<file path="src/rtl/fetch_unit.sv">
// Instruction fetch unit: keeps the fetch PC, issues one instruction-memory request at a time,
// holds the returned word for decode, and drops responses made stale by a redirect.
module fetch_unit #(
    parameter logic [12:0] RESET_PC = 13'h0000
) (
    input  logic        clk,
    input  logic        rst,
    input  logic        redirect_valid,
    input  logic [12:0] redirect_pc,
    output logic        imem_req,
    output logic [12:0] imem_addr,
    input  logic        imem_gnt,
    input  logic        imem_rvalid,
    input  logic [31:0] imem_rdata,
    output logic        instr_valid,
    input  logic        instr_ready,
    output logic [31:0] instr,
    output logic [12:0] pc_out,
    output logic [12:0] pc_plus4
);

    typedef enum logic [2:0] {
        IDLE = 3'd0,
        REQ  = 3'd1,
        WAIT = 3'd2,
        HOLD = 3'd3,
        DROP = 3'd4
    } state_t;

    localparam logic [12:0] RESET_PC_ALIGNED = {RESET_PC[12:2], 2'b00};

    state_t      state_q;
    logic [12:0] pc_q;
    logic [12:0] pc_out_q;
    logic [31:0] instr_q;
    logic        req_q;
    logic        valid_q;

    logic [12:0] redir_pc_d;
    logic [12:0] pc_inc_d;

    assign redir_pc_d = {redirect_pc[12:2], 2'b00};
    assign pc_inc_d   = pc_q + 13'd4;

    // Fetch control FSM; outputs are registered alongside the state.
    always_ff @(posedge clk or posedge rst) begin
        if (rst) begin
            state_q  <= IDLE;
            pc_q     <= RESET_PC_ALIGNED;
            pc_out_q <= RESET_PC_ALIGNED;
            instr_q  <= 32'h0000_0000;
            req_q    <= 1'b0;
            valid_q  <= 1'b0;
        end else begin
            case (state_q)
                IDLE: begin
                    state_q <= REQ;
                    req_q   <= 1'b1;
                    if (redirect_valid) begin
                        pc_q <= redir_pc_d;
                    end
                end
                REQ: begin
                    if (redirect_valid) begin
                        pc_q <= redir_pc_d;
                        if (imem_gnt) begin
                            state_q <= DROP;
                            req_q   <= 1'b0;
                        end
                    end else if (imem_gnt) begin
                        state_q <= WAIT;
                        req_q   <= 1'b0;
                    end
                end
                WAIT: begin
                    if (redirect_valid) begin
                        pc_q <= redir_pc_d;
                        if (imem_rvalid) begin
                            state_q <= REQ;
                            req_q   <= 1'b1;
                        end else begin
                            state_q <= DROP;
                        end
                    end else if (imem_rvalid) begin
                        instr_q  <= imem_rdata;
                        pc_out_q <= pc_q;
                        pc_q     <= pc_inc_d;
                        valid_q  <= 1'b1;
                        state_q  <= HOLD;
                    end
                end
                HOLD: begin
                    // A redirect kills the held word even if decode is taking it this cycle.
                    if (redirect_valid) begin
                        pc_q    <= redir_pc_d;
                        valid_q <= 1'b0;
                        state_q <= REQ;
                        req_q   <= 1'b1;
                    end else if (instr_ready) begin
                        valid_q <= 1'b0;
                        state_q <= REQ;
                        req_q   <= 1'b1;
                    end
                end
                DROP: begin
                    if (redirect_valid) begin
                        pc_q <= redir_pc_d;
                    end
                    if (imem_rvalid) begin
                        state_q <= REQ;
                        req_q   <= 1'b1;
                    end
                end
                default: begin
                    state_q <= IDLE;
                    req_q   <= 1'b0;
                    valid_q <= 1'b0;
                end
            endcase
        end
    end

    assign imem_req    = req_q;
    assign imem_addr   = pc_q;
    assign instr_valid = valid_q;
    assign instr       = instr_q;
    assign pc_out      = pc_out_q;
    assign pc_plus4    = pc_out_q + 13'd4;

endmodule

</file>
<file path="config.mk">
export PLATFORM = asap7
export DESIGN_NAME = fetch_unit
export DESIGN_NICKNAME = d
export VERILOG_FILES = /design/src/rtl/fetch_unit.sv
export SDC_FILE = /design/constraint.sdc
export NUM_CORES = 1
export LEC_CHECK = 0
export BUFFER_PORTS_ARGS = -buffer_cell BUFx4_ASAP7_75t_R
export CAP_MARGIN = 0
export CORE_UTILIZATION = 55
export CORNER = BC
export CTS_BUF_LIST = BUFx8_ASAP7_75t_R
export CTS_CLUSTER_DIAMETER = 50
export DETAILED_ROUTE_END_ITERATION = 8
export HOLD_SLACK_MARGIN = 3.0
export PLACE_DENSITY = 0.86
export SYNTH_ARGS = -nofsm -noshare
export SYNTH_HDL_FRONTEND = slang
export SYNTH_SLANG_ARGS = --single-unit
</file>
<file path="constraint.sdc">
# times in ps, capacitances in fF
create_clock -name clk -period 455 [get_ports clk]
set_clock_uncertainty 15 [all_clocks]
set_input_delay 68.25 -clock clk [delete_from_list [all_inputs] [get_ports clk]]
set_output_delay 68.25 -clock clk [all_outputs]
set_load 5 [all_outputs]
</file>
==> results of run 1 <==
## worst paths after layout
path,from,end,depth (start not counted)
max,state_q[1]$_DFFE_PP0P_,instr[7]$_DFFE_PP0P_,4
min reg2reg,imem_addr[12]$_DFFE_PP0P_,imem_addr[12]$_DFFE_PP0P_,1
min in group asynchronous,rst,instr[2]$_DFFE_PP0P_,2
max in group asynchronous,rst,imem_addr[2]$_DFFE_PP0P_,2
min,imem_addr[12]$_DFFE_PP0P_,imem_addr[12]$_DFFE_PP0P_,1
max reg2reg,state_q[1]$_DFFE_PP0P_,instr[7]$_DFFE_PP0P_,4
## routing by layer
layer	part of all wire [%]	wire length [um]
M2	31	310
M3	48	482
M4	11	110
M5	9.9	99
M6	0	0
M7	0	0
## layout by cell type, fill, tap and decap left out, drive strengths merged, types with 3 or more instances in the layout
cell and count:
OR2 5, TIELO 6, AND4 4, BUF 128, OA211 5, NAND2 4
INV 68, OR5 3, TIEHI 59, XNOR2 7, OR3 55, AOI22 4
AND3 5, AO21 17, DFFASRHQN 59, OA21 52, AND2 5, OAI21 6
## flip-flops by register name, summed over array words and instances, names as in the netlist
register     count
instr           32
imem_addr       11
pc_out          11
state_q          3
imem_req         1
instr_valid      1
## power groups by stage
stage,Sequential (mW),Combinational (mW),Clock (mW)
finish,0.404,0.725,0.183
global route,0.410,0.749,0.191
CTS,0.404,0.729,0.184
detailed placement,0.408,0.727,0
global placement,0.405,0.721,0
floorplan,0.394,0.493,0
## cell type report
type	count	share of cell area, %
flip-flops and latches	59	35.5
repair buffers	117	18.9
clock buffers	11	3.05
multi-input cells	187	30.2
tie cells	65	4.51
clock inverters	5	0.393
well taps	66	3.05
inverters	63	4.42
## kinds of logic after synthesis
group | share of synthesized area (%)
other | 0.189
DFF | 48.3
AOI/OAI and AO/OA | 21.6
xor gates and xnor gates | 2.84
buffers and inverters | 10.3
and+or+nand+nor | 16.7
## critical path: stages (launching register included)
cell and delay (ps):
DFFASRHQNx1 68, INVx1 33, AND4x1 78, AND2x2 67
OA21x2 31
## stage by stage
stage | total power [mW] | setup WS (ps) | utilization (%)
floorplan | 0.887 | 172 | -
global placement | 1.13 | 140 | 74.8
detailed placement | 1.13 | 139 | 74.8
CTS | 1.32 | 129 | 77.5
global route | 1.35 | 116 | 77.5
finish | 1.31 | 125 | 77.5
## cells in the mapped netlist, types with 3 or more instances
cell type / n
AND2x2: 5
AND3x1: 5
AND4x1: 4
AO21x1: 17
AOI22x1: 4
BUFx2: 24
BUFx3: 3
DFFASRHQNx1: 59
INVx1: 62
NAND2x1: 4
OA211x2: 5
OA21x2: 52
OAI21x1: 6
OR2x2: 4
OR3x1: 54
OR5x1: 3
XNOR2x2: 5
==> results by stage, run 1 <==
STA:
- The final-layout setup total negative slack is 0 ps.
- The count of endpoints failing setup in the final report is 0.
- The worst slew margin relative to its limit is 36.6%.
- The worst hold margin is 25.8 ps.
- The total count of max-transition violations in the final report is 0.
- Setup repair after global routing left no endpoint under its margin.
- The transition time at the pin with the least slew margin is 203 ps.
- The share of the clock period used by the worst path is 72.6%.
- Timing would allow up to 3030 MHz.
- The final count of hold timing violations is 0.
- The smallest clock period supported by the final layout is computed as 330 ps.

Power:
- In this run switching power makes up 39.6% of total power.
- The cell internal power dissipation is 0.793 mW.
- Per report_power, the sequential group accounts for 30.8% of the total.
- Of the total power, combinational logic draws 55.3%.
- The clock network fraction of design power is 14.0%.
- For this design the static power due to leakage is 31.4 nW.
- The cell area power density is 20,800 mW/mm2.
- IR analysis of the VDD net gives a maximum drop of 5.43 mV.
- The switching power summed over all nets is 0.519 mW.

Finish:
- The number of standard cells in the layout, taps in and fillers out is 573.
- With fillers left out, the area of the finished cells amounts to 63.0 um2.
- Summing all multi-input logic gate instances after layout gives 19.0 um2.
- The final layout contains 553 nets.
- The filler cell count is 421.
- Compared with the post-synthesis result, the final layout area differs by 36.2%.
- In the final layout, flip-flops and latches occupy 22.4 um2.
- Of the cells placed in the final design, the portion with a size suffix greater than 1 is 41.0%.
- 0 antenna diodes ended up in the layout.

Critical path:
- At the worst endpoint, the required time is 464 ps.
- The maximum fanout encountered on the critical timing path is 43.
- The sort of element at the end of the critical path is a flop.
- The start-to-end type of the worst setup path is reg2reg.
- The worst setup slack for register-to-register paths is 125 ps.
- STA classifies the critical path startpoint as a flop.
- Data arrives at the worst endpoint at 340 ps.

GRT:
- Summed over all layers, the global routing overflow is 0.
- In the global route stage, overall resource usage came out at 10.0%.
- The first global-routing pass estimated 1610 um of wire.
- For this run, global-route usage on M3 was measured as 19.4%.
- Global routing consumed, on the M4 layer, 3.80% of the routing resources.
- For this run, global-route usage on M2 was measured as 20.4%.
- The layer flagged by global routing as most heavily used is M2.
- The pin count of the biggest net entering global routing is 60.
- The via count of the first global-routing pass was 3,520.

Clocking:
- The post-CTS setup buffer count is 0.
- In this run, post-CTS hold repair placed 0 buffers.
- The buffer type at the clock tree root is BUFx8.
- Clock latency on the worst-skew pair, taken at its later pin, is 39 ps.
- TritonCTS built the clock tree.
- The number of H-tree levels is 3.
- The buffer depth of the longest clock path is 2.
- The count of instances resized after the clock tree is built is 0.
- The count of clock tree sinks is 59.
- After clock tree synthesis, the clock-pin slew on the worst setup and hold paths is 10 ps.
- Clock tree synthesis inserted a total of 9 buffers.

Floorplanning:
- 124 I/O pins were placed.
- In this run the core area contains 33 standard-cell rows.
- The die outline width is 11.2 um.
- The core region is 81.3 um2.
- In this run the vertical extent of the chip is 11.2 um.
- The initial cell density of the core is 56.9%.
- The die covers 125 um2.

Place:
- Port buffering added 115 buffers.
- The detailed placement HPWL is 747 um.
- Summing all placed instances gives a cell area of 60.9 um2.
- The routability congestion estimate from global placement is 0.533.
- Counting tap cells, the placed design contains a total of 557 instances.

Synthesis:
- By area the synthesized netlist is led by DFFASRHQNx1 (48%), OA21x2 (11%), OR3x1 (10%).
- Dividing the synthesized area by the synthesized cell count gives 0.137 um2.
- Of the synthesized area, sequential elements account for 48.3%.
- The post-synth design cell area is 46.3 um2.
- The portion of synthesized cell area occupied by the leading cell type is 48.3%.
- Synthesis inferred 59 register bits.
- Counting distinct cell types in the post-synthesis netlist gives 33.
- The synthesized instance count is 338.
- For this run, the number of Yosys warnings is 1.
- The cell type with the highest aggregate area in the netlist is DFFASRHQNx1.
- The fraction of registers with async set/reset is 100%.
- For this run, the leading register cell type out of synthesis is DFFASRHQNx1.

Drt:
- The routed length per instance is 1.75 um.
- The first detailed-routing pass took 4 iterations.
- The number of DRC markers after the initial detailed-route iteration is 93.
- The total wirelength of the detailed-routed design is 1000 um.
- For this run, design rule violations remaining after detail routing come to 0.
- Once detail routing completed, the nets flagged for antenna violations numbered 0.
- Dividing the detail-routed via count by the number of cells gives 6.60.
- The detailed router placed 3,784 vias in this run.

Min path:
- The tightest min-delay check is of the reg2reg type.

Run:
- The max-capacitance violation count is 0.

Run status:
- The run finished with clean final reports.
Power figures use the tool's default switching activity.
==> inputs of run 2 (changes only) <==
Settings changed: ABC_AREA set to 1, CORE_UTILIZATION 55 to 54, PLACE_DENSITY 0.86 to 0.84.
Clock period 455 ps to 320 ps, I/O delays scaled along.
==> run 2 against run 1 <==
Sequential power increased by 43%. Largest cell class is now multi-input gates. Highest routed layer unchanged. Count of clock-buffer cells in the layout unchanged. Synthesized cell count increased by 8.9%.
==> results by stage, run 2 <==
GRT:
- The all-layer global routing usage is 9.23% (was 10.0%).
- The via count of the first global-routing pass came to 3,466 (was 3,520).
- The pin count of the biggest net entering global routing is 60 (unchanged).
- The first-pass GRT wire length is 1600 um (was 1610 um).
- The sum of overflow across all layers after global routing was 0 (unchanged).

Synthesis:
- The leading register cell type out of synthesis is DFFASRHQNx1 (unchanged).
- The count of cell types in the netlist is 31 (was 33).
- The synthesized instance count is 368 (was 338).
- The sequential fraction of the synthesis area is 44.7% (was 48.3%).
- The portion of synthesized cell area occupied by the leading cell type is 44.7% (was 48.3%).
- Post-synth top cells: INVx1 (66), NAND2x1 (62), DFFASRHQNx1 (59), NOR2x1 (38), OA21x2 (32) (was INVx1 (62), DFFASRHQNx1 (59), OR3x1 (54), OA21x2 (52), BUFx2 (24)).
- The count of yosys warnings during synthesis is 1 (unchanged).
- The fraction of registers with async set/reset was 100% (unchanged).
- The post-synthesis register bit count is 59 (unchanged).
- The post-synth design cell area is 50.0 um2 (was 46.3 um2).
- Area contributors post-synth: DFFASRHQNx1 (45%), NAND2x1 (11%), NOR2x1 (6.6%) (was DFFASRHQNx1 (48%), OA21x2 (11%), OR3x1 (10%)).
- The cell type with the highest aggregate area in the netlist is DFFASRHQNx1 (unchanged).
- The most frequent cell after synthesis is INVx1 (unchanged).
- The mean post-synth cell area is 0.136 um2 (was 0.137 um2).

Critical path:
- The startpoint type of the worst setup path is a flop (unchanged).
- The sort of element at the end of the critical path is an output pin (was flop).
- The biggest cell delay along the critical path is 50 ps (was 78 ps).
- The total buffers and inverters traversed by the critical path is 1 (unchanged).
- The cell at the slowest stage of the critical path is DFFASRHQNx1 (was AND4x1).
- The critical path required time is 257 ps (was 464 ps).
- The start-to-end type of the worst setup path is reg2out (was reg2reg).
- Cell-by-cell trace of the critical path: NOR2x1 -> NAND2x1 -> NOR2x1 -> AND2x2 -> XOR2x2 -> BUFx4 (was INVx1 -> AND4x1 -> AND2x2 -> OA21x2).
- The maximum fanout encountered on the critical timing path is 4 (was 43).
- The gate family responsible for the most delay along the worst path is simple AND/OR/NAND/NOR gates (unchanged).
- The most numerous cell type found on the critical path is NOR2x1.
- The endpoint arrival time on the critical path was 222 ps (was 340 ps).

Finish:
- The fraction of layout instances using a drive strength above 1 is 34.2% (was 41.0%).
- The number of standard cells in the layout, taps in and fillers out is 619 (was 573).
- Top library cells by usage in the layout, fill and taps aside: BUFx4 (115), INVx1 (67), NAND2x1 (62) (was BUFx4 (115), INVx1 (64), DFFASRHQNx1 (59), TIEHIx1 (59), OR3x1 (54)).
- The number of nets in the layout is 596 (was 553).
- The final cell area excluding filler cells is 67.4 um2 (was 63.0 um2).
- The most common cell after layout, fill and taps aside is BUFx4 (unchanged).
- The number of flip-flops under the largest register name is 32 (unchanged).
- The antenna diode count is 0 (unchanged).
- The synthesis-to-finish area growth is 34.8% (was 36.2%).

Power:
- The cell area power density is 28,600 mW/mm2 (was 20,800 mW/mm2).
- The power share of the sequential group is 29.9% (was 30.8%).
- The switching power summed over all nets is 0.830 mW (was 0.519 mW).
- The cell internal power dissipation was 1.10 mW (was 0.793 mW).
- The peak ir drop on the vdd network is 8.47 mV (was 5.43 mV).
- The static leakage came to 36.4 nW (was 31.4 nW).
- The clock network fraction of design power is 13.6% (was 14.0%).
- The switching share of power is 43.0% (was 39.6%).
- The power share of the combinational group is 56.5% (was 55.3%).

Place:
- The routability congestion estimate from global placement was 0.519 (was 0.533).
- The number of buffers inserted by port buffering is 115 (unchanged).
- The cell area after placement is 65.2 um2 (was 60.9 um2).
- The detailed placement HPWL came to 776 um (was 747 um).
- The number of placed cells counting well taps is 604 (was 557).

Run:
- The max-capacitance violation count came to 0 (unchanged).

STA:
- The final-layout setup total negative slack was 0 ps (unchanged).
- The maximum clock rate is 3510 MHz.
- The count of endpoints failing setup in the final report is 0 (unchanged).
- The worst slew margin relative to its limit is 40.6% (was 36.6%).
- The final count of hold timing violations is 0 (unchanged).
- Dividing the final minimum period by the clock period gives 89.1%.
- The transition time at the pin with the least slew margin is 190 ps (was 203 ps).
- The total count of max-transition violations in the final report came to 0 (unchanged).
- RSZ-0062 raised after global routing: false (unchanged).
- The minimum clock period is 285 ps.
- The worst hold margin came to 12.4 ps (was 25.8 ps).

Clocking:
- The count of clock tree sinks came to 59 (unchanged).
- The number of H-tree levels was 3 (unchanged).
- The buffer type at the clock tree root is BUFx8 (unchanged).
- The number of buffers created by CTS is 9 (unchanged).
- The post-CTS setup buffer count is 0 (unchanged).
- The clock input transition at the sequential cells of the worst setup and hold paths came to 11 ps (was 10 ps).
- The buffer depth of the longest clock path was 2 (unchanged).
- The clock tree from TritonCTS is built (unchanged).
- The count of instances resized after the clock tree is built is 0 (unchanged).
- The latest clock arrival within the worst-skew pair is 39 ps (about the same).
- The quantity of hold-fixing buffers added after cts is 0 (unchanged).

Floorplanning:
- The core outline area came to 90.3 um2 (was 81.3 um2).
- The die outline width is 11.6 um (was 11.2 um).
- The number of I/O pins is 124 (unchanged).
- The die area is 135 um2 (was 125 um2).
- The site row count is 35 (was 33).
- The initial cell density of the core came to 55.4% (was 56.9%).
- The floorplan die height is 11.6 um (was 11.2 um).

Drt:
- The vias after detailed routing is 3,645 (was 3,784).
- The routed length per instance was 1.61 um (was 1.75 um).
- The average via count per standard cell came to 5.89 (was 6.60).
- The detailed-router iteration count before antenna repair is 4 (unchanged).
- The number of DRC markers after the initial detailed-route iteration is 57 (was 93).
- The number of antenna-violating nets in the routed design is 0 (unchanged).
- The number of remaining DRC errors is 0 (unchanged).
- The total wirelength of the detailed-routed design is 995 um (was 1000 um).

Min path:
- The type of the most critical hold path is in2reg (was reg2reg).

Run status:
- Result of the run: completed (unchanged).
## run 2: cells by family (layout without fill, tap and decap cells)
family,after synthesis,count (layout),synth area share (%)
AND/OR/NAND/NOR,117,117,21.7
AO/OA/AOI/OAI,92,92,19.8
buffers and inverters,87,205,10.0
flip-flops,59,59,44.7
XOR/XNOR,11,11,3.53
other,2,65,0.175
## run 2: power groups by stage
stage	clock network [mW]	registers [mW]	logic [mW]
floorplan	0	0.569	0.790
global placement	0	0.580	1.08
detailed placement	0	0.583	1.09
CTS	0.265	0.578	1.10
global route	0.274	0.587	1.13
finish	0.262	0.577	1.09
## run 2: area by class of cell
| class | count | area, um2 |
|---|---|---|
| inverter | 69 | 3.13 |
| sequential | 59 | 22.4 |
| multi-input combinational | 220 | 22.5 |
| timing repair buffer | 121 | 12.3 |
| clock buffer | 11 | 1.92 |
| tie | 65 | 2.84 |
| tap | 70 | 2.04 |
| fill | 478 | 22.9 |
| clock inverter | 4 | 0.219 |
## run 2: stage by stage
step / setup WS (ps) / util [%] / power (mW)
after global routing: 25.2 / 74.6 / 1.99
after detailed placement: 67.9 / 72.2 / 1.68
after floorplan: 79.3 / - / 1.36
after global placement: 70.4 / 72.2 / 1.66
final: 34.8 / 74.6 / 1.93
after CTS: 34.0 / 74.6 / 1.94
## run 2: final timing paths
path	cells past startpoint	slack, ps	to	start
max in group asynchronous	2	213	imem_addr[5]$_DFFE_PP0P_	rst
worst min register to register	3	31	instr_valid$_DFFE_PP0P_	instr_valid$_DFFE_PP0P_
worst max register to register	8	64	pc_out[3]$_DFFE_PP0P_	state_q[0]$_DFFE_PP0P_
worst max-delay path	6	35	pc_plus4[10]	pc_out[2]$_DFFE_PP0P_
min in group asynchronous	2	46	instr[12]$_DFFE_PP0P_	rst
worst min-delay path	3	12	imem_addr[4]$_DFFE_PP0P_	redirect_pc[4]
## run 2: worst reg2reg max path: stages (launching register included)
cell,delay [ps]
DFFASRHQNx1,66
NAND2x2,24
NOR2x2,13
NAND2x2,14
INVx5,14
NAND2x2,32
BUFx3,39
NOR2x1,17
AO21x1,17
## run 2: per-layer routing
metal	vias to the layer above	routed length, um	global-route usage (%)
M6	0	0	0
M4	70	111	3.07
M2	1928	363	21.4
M1	1414	-	-
M3	233	465	17.4
M5	0	54	3.80
M7	-	0	0
==> inputs of run 3 (changes only) <==
Settings changed: CORE_UTILIZATION 54 to 40, PLACE_DENSITY 0.84 to 0.66.
==> run 3 against run 2 <==
Worst setup slack better by 1.5 ps. First-iteration DRC count down 7.0%. Hold slack better by 0.22 ps. Sequential power about the same. Total power down 0.27%. Register-to-register slack better by 2 ps. Critical path type unchanged. Critical endpoint unchanged.
==> results by stage, run 3 (synthesis results as in run 2) <==
STA:
- The setup slack after layout is 36.3 ps (was 34.8 ps).
- The final-layout setup total negative slack is 0 ps (unchanged).
- The worst slew margin relative to its limit is 38.0% (was 40.6%).
- The count of endpoints failing setup in the final report was 0 (unchanged).
- RSZ-0062 raised after global routing: false (unchanged).
- The total count of max-transition violations in the final report is 0 (unchanged).
- The final count of hold timing violations was 0 (unchanged).
- The transition time at the pin with the least slew margin was 198 ps (was 190 ps).
- The share of the clock period used by the worst path is 88.7% (was 89.1%).
- The maximum clock rate is 3530 MHz (was 3510 MHz).
- The minimum clock period came to 284 ps (was 285 ps).

Place:
- The cell area after placement came to 65.6 um2 (was 65.2 um2).
- The number of placed cells counting well taps is 615 (was 604).
- The worst slack at placement was 68.9 ps (was 67.9 ps).
- The routability congestion estimate from global placement is 0.501 (was 0.519).
- The detailed placement HPWL was 778 um (was 776 um).
- The number of buffers inserted by port buffering is 115 (unchanged).

Finish:
- The fraction of layout instances using a drive strength above 1 was 34.1% (was 34.2%).
- The number of nets in the layout is 595 (was 596).
- The final cell area excluding filler cells is 67.7 um2 (was 67.4 um2).
- Top library cells by usage in the layout, fill and taps aside: BUFx4 (115), INVx1 (67), NAND2x1 (62) (unchanged).
- The antenna diode count is 0 (unchanged).
- The most common cell after layout, fill and taps aside was BUFx4 (unchanged).
- The number of standard cells in the layout, taps in and fillers out is 630 (was 619).
- The number of flip-flops under the largest register name came to 32 (unchanged).
- The final standard cell utilization of the core is 55.0% (was 74.6%).
- The synthesis-to-finish area growth is 35.4% (was 34.8%).

Power:
- The peak ir drop on the vdd network came to 12.2 mV (was 8.47 mV).
- The static leakage is 36.4 nW (unchanged).
- The cell area power density is 28,400 mW/mm2 (was 28,600 mW/mm2).

Floorplanning:
- The floorplan die height is 13.2 um (was 11.6 um).
- The initial cell density of the core is 40.6% (was 55.4%).
- The number of I/O pins is 124 (unchanged).
- The die area was 174 um2 (was 135 um2).
- The core outline area was 123 um2 (was 90.3 um2).
- The site row count is 41 (was 35).
- The die outline width was 13.2 um (was 11.6 um).

Drt:
- The routed length per instance is 1.56 um (was 1.61 um).
- The number of DRC markers after the initial detailed-route iteration is 53 (was 57).
- The vias after detailed routing is 3,607 (was 3,645).
- The detailed-router iteration count before antenna repair is 2 (was 4).
- The average via count per standard cell is 5.73 (was 5.89).
- The M3 routed wirelength is 428 um (was 465 um).
- The number of remaining DRC errors is 0 (unchanged).
- The M2 wire length came to 418 um (was 363 um).
- The total wirelength of the detailed-routed design is 980 um (was 995 um).
- The routed wire length on M4 was 92 um (was 111 um).
- The number of antenna-violating nets in the routed design is 0 (unchanged).

GRT:
- The via count of the first global-routing pass is 3,387 (was 3,466).
- The all-layer global routing usage is 7.15% (was 9.23%).
- The first-pass GRT wire length is 1620 um (was 1600 um).
- The pin count of the biggest net entering global routing is 60 (unchanged).
- The sum of overflow across all layers after global routing came to 0 (unchanged).

Min path:
- The type of the most critical hold path is in2reg (unchanged).

Critical path:
- The most frequent cell on the critical path is NOR2x1 (unchanged).
- The cell at the slowest stage of the critical path is DFFASRHQNx1 (unchanged).
- The endpoint arrival time on the critical path is 221 ps (was 222 ps).
- The sort of element at the end of the critical path is an output pin (unchanged).
- The maximum fanout encountered on the critical timing path is 4 (unchanged).
- The start-to-end type of the worst setup path is reg2out (unchanged).
- The biggest cell delay along the critical path was 50 ps (about the same).
- Cell-by-cell trace of the critical path: NOR2x1 -> NAND2x1 -> NOR2x1 -> AND2x2 -> XOR2x2 -> BUFx4 (unchanged).
- The startpoint type of the worst setup path was a flop (unchanged).
- The critical path required time is 257 ps (about the same).

Clocking:
- The buffer depth of the longest clock path is 2 (unchanged).
- The number of H-tree levels is 3 (unchanged).
- The buffer type at the clock tree root is BUFx8 (unchanged).
- The clock input transition at the sequential cells of the worst setup and hold paths is 11 ps (about the same).
- The post-CTS setup buffer count is 0 (unchanged).
- The clock tree from TritonCTS was built (unchanged).
- The count of clock tree sinks is 59 (unchanged).
- The quantity of hold-fixing buffers added after cts is 0 (unchanged).
- The count of instances resized after the clock tree is built is 0 (unchanged).
- The number of buffers created by CTS is 9 (unchanged).
- The latest clock arrival within the worst-skew pair is 39 ps (about the same).

Run:
- The max-capacitance violation count is 0 (unchanged).

Run status:
- Result of the run: completed (unchanged).
[run 3: path summary, 6_finish.rpt]
| path | from | endpoint | slack [ps] | depth (start not counted) |
|---|---|---|---|---|
| setup / recovery | pc_out[2]$_DFFE_PP0P_ | pc_plus4[10] | 36 | 6 |
| hold / removal | redirect_pc[4] | imem_addr[4]$_DFFE_PP0P_ | 13 | 3 |
| setup reg to reg | state_q[0]$_DFFE_PP0P_ | instr[24]$_DFFE_PP0P_ | 65 | 7 |
| hold reg to reg | instr_valid$_DFFE_PP0P_ | instr_valid$_DFFE_PP0P_ | 30 | 3 |
| max in group asynchronous | rst | instr[13]$_DFFE_PP0P_ | 208 | 2 |
| min in group asynchronous | rst | instr[31]$_DFFE_PP0P_ | 41 | 2 |
[run 3: power by group]
part / leakage, nW / switching (mW) / internal [mW]
Clock: 1.79 / 0.103 / 0.158
Sequential: 7.09 / 0.123 / 0.455
Combinational: 27.5 / 0.599 / 0.486
[run 3: per-stage QoR]
| stage | hold WS, ps | total power [mW] |
|---|---|---|
| final | 12.6 | 1.92 |
| after global routing | 11.0 | 1.99 |
| after CTS | 12.2 | 1.94 |
| after detailed placement | 30.1 | 1.68 |
| after global placement | 29.8 | 1.67 |
| after floorplan | 31.8 | 1.36 |
[run 3: final cells by class]
type | instances | area [um2]
clock buffers | 11 | 1.92
clock inverters | 4 | 0.219
fillers | 698 | 55.4
inverters | 69 | 3.13
multi-input cells | 220 | 22.5
flip-flops and latches | 59 | 22.4
well taps | 82 | 2.39
tie cells | 65 | 2.84
repair buffers | 120 | 12.3
[run 3: critical path, delay by kind of cell (launching register included)]
kind / cells / cell delay (ps)
xor+xnor: 1 / 24
buf+inv: 1 / 21
simple gates: 4 / 86
flops: 1 / 50
[run 3: metal layers]
metal / track usage, % / vias to the layer above
M1: - / 1412
M4: 2.73 / 64
M6: 0 / 0
M7: 0 / -
M3: 12.6 / 194
M5: 2.39 / 2
M2: 17.8 / 1935
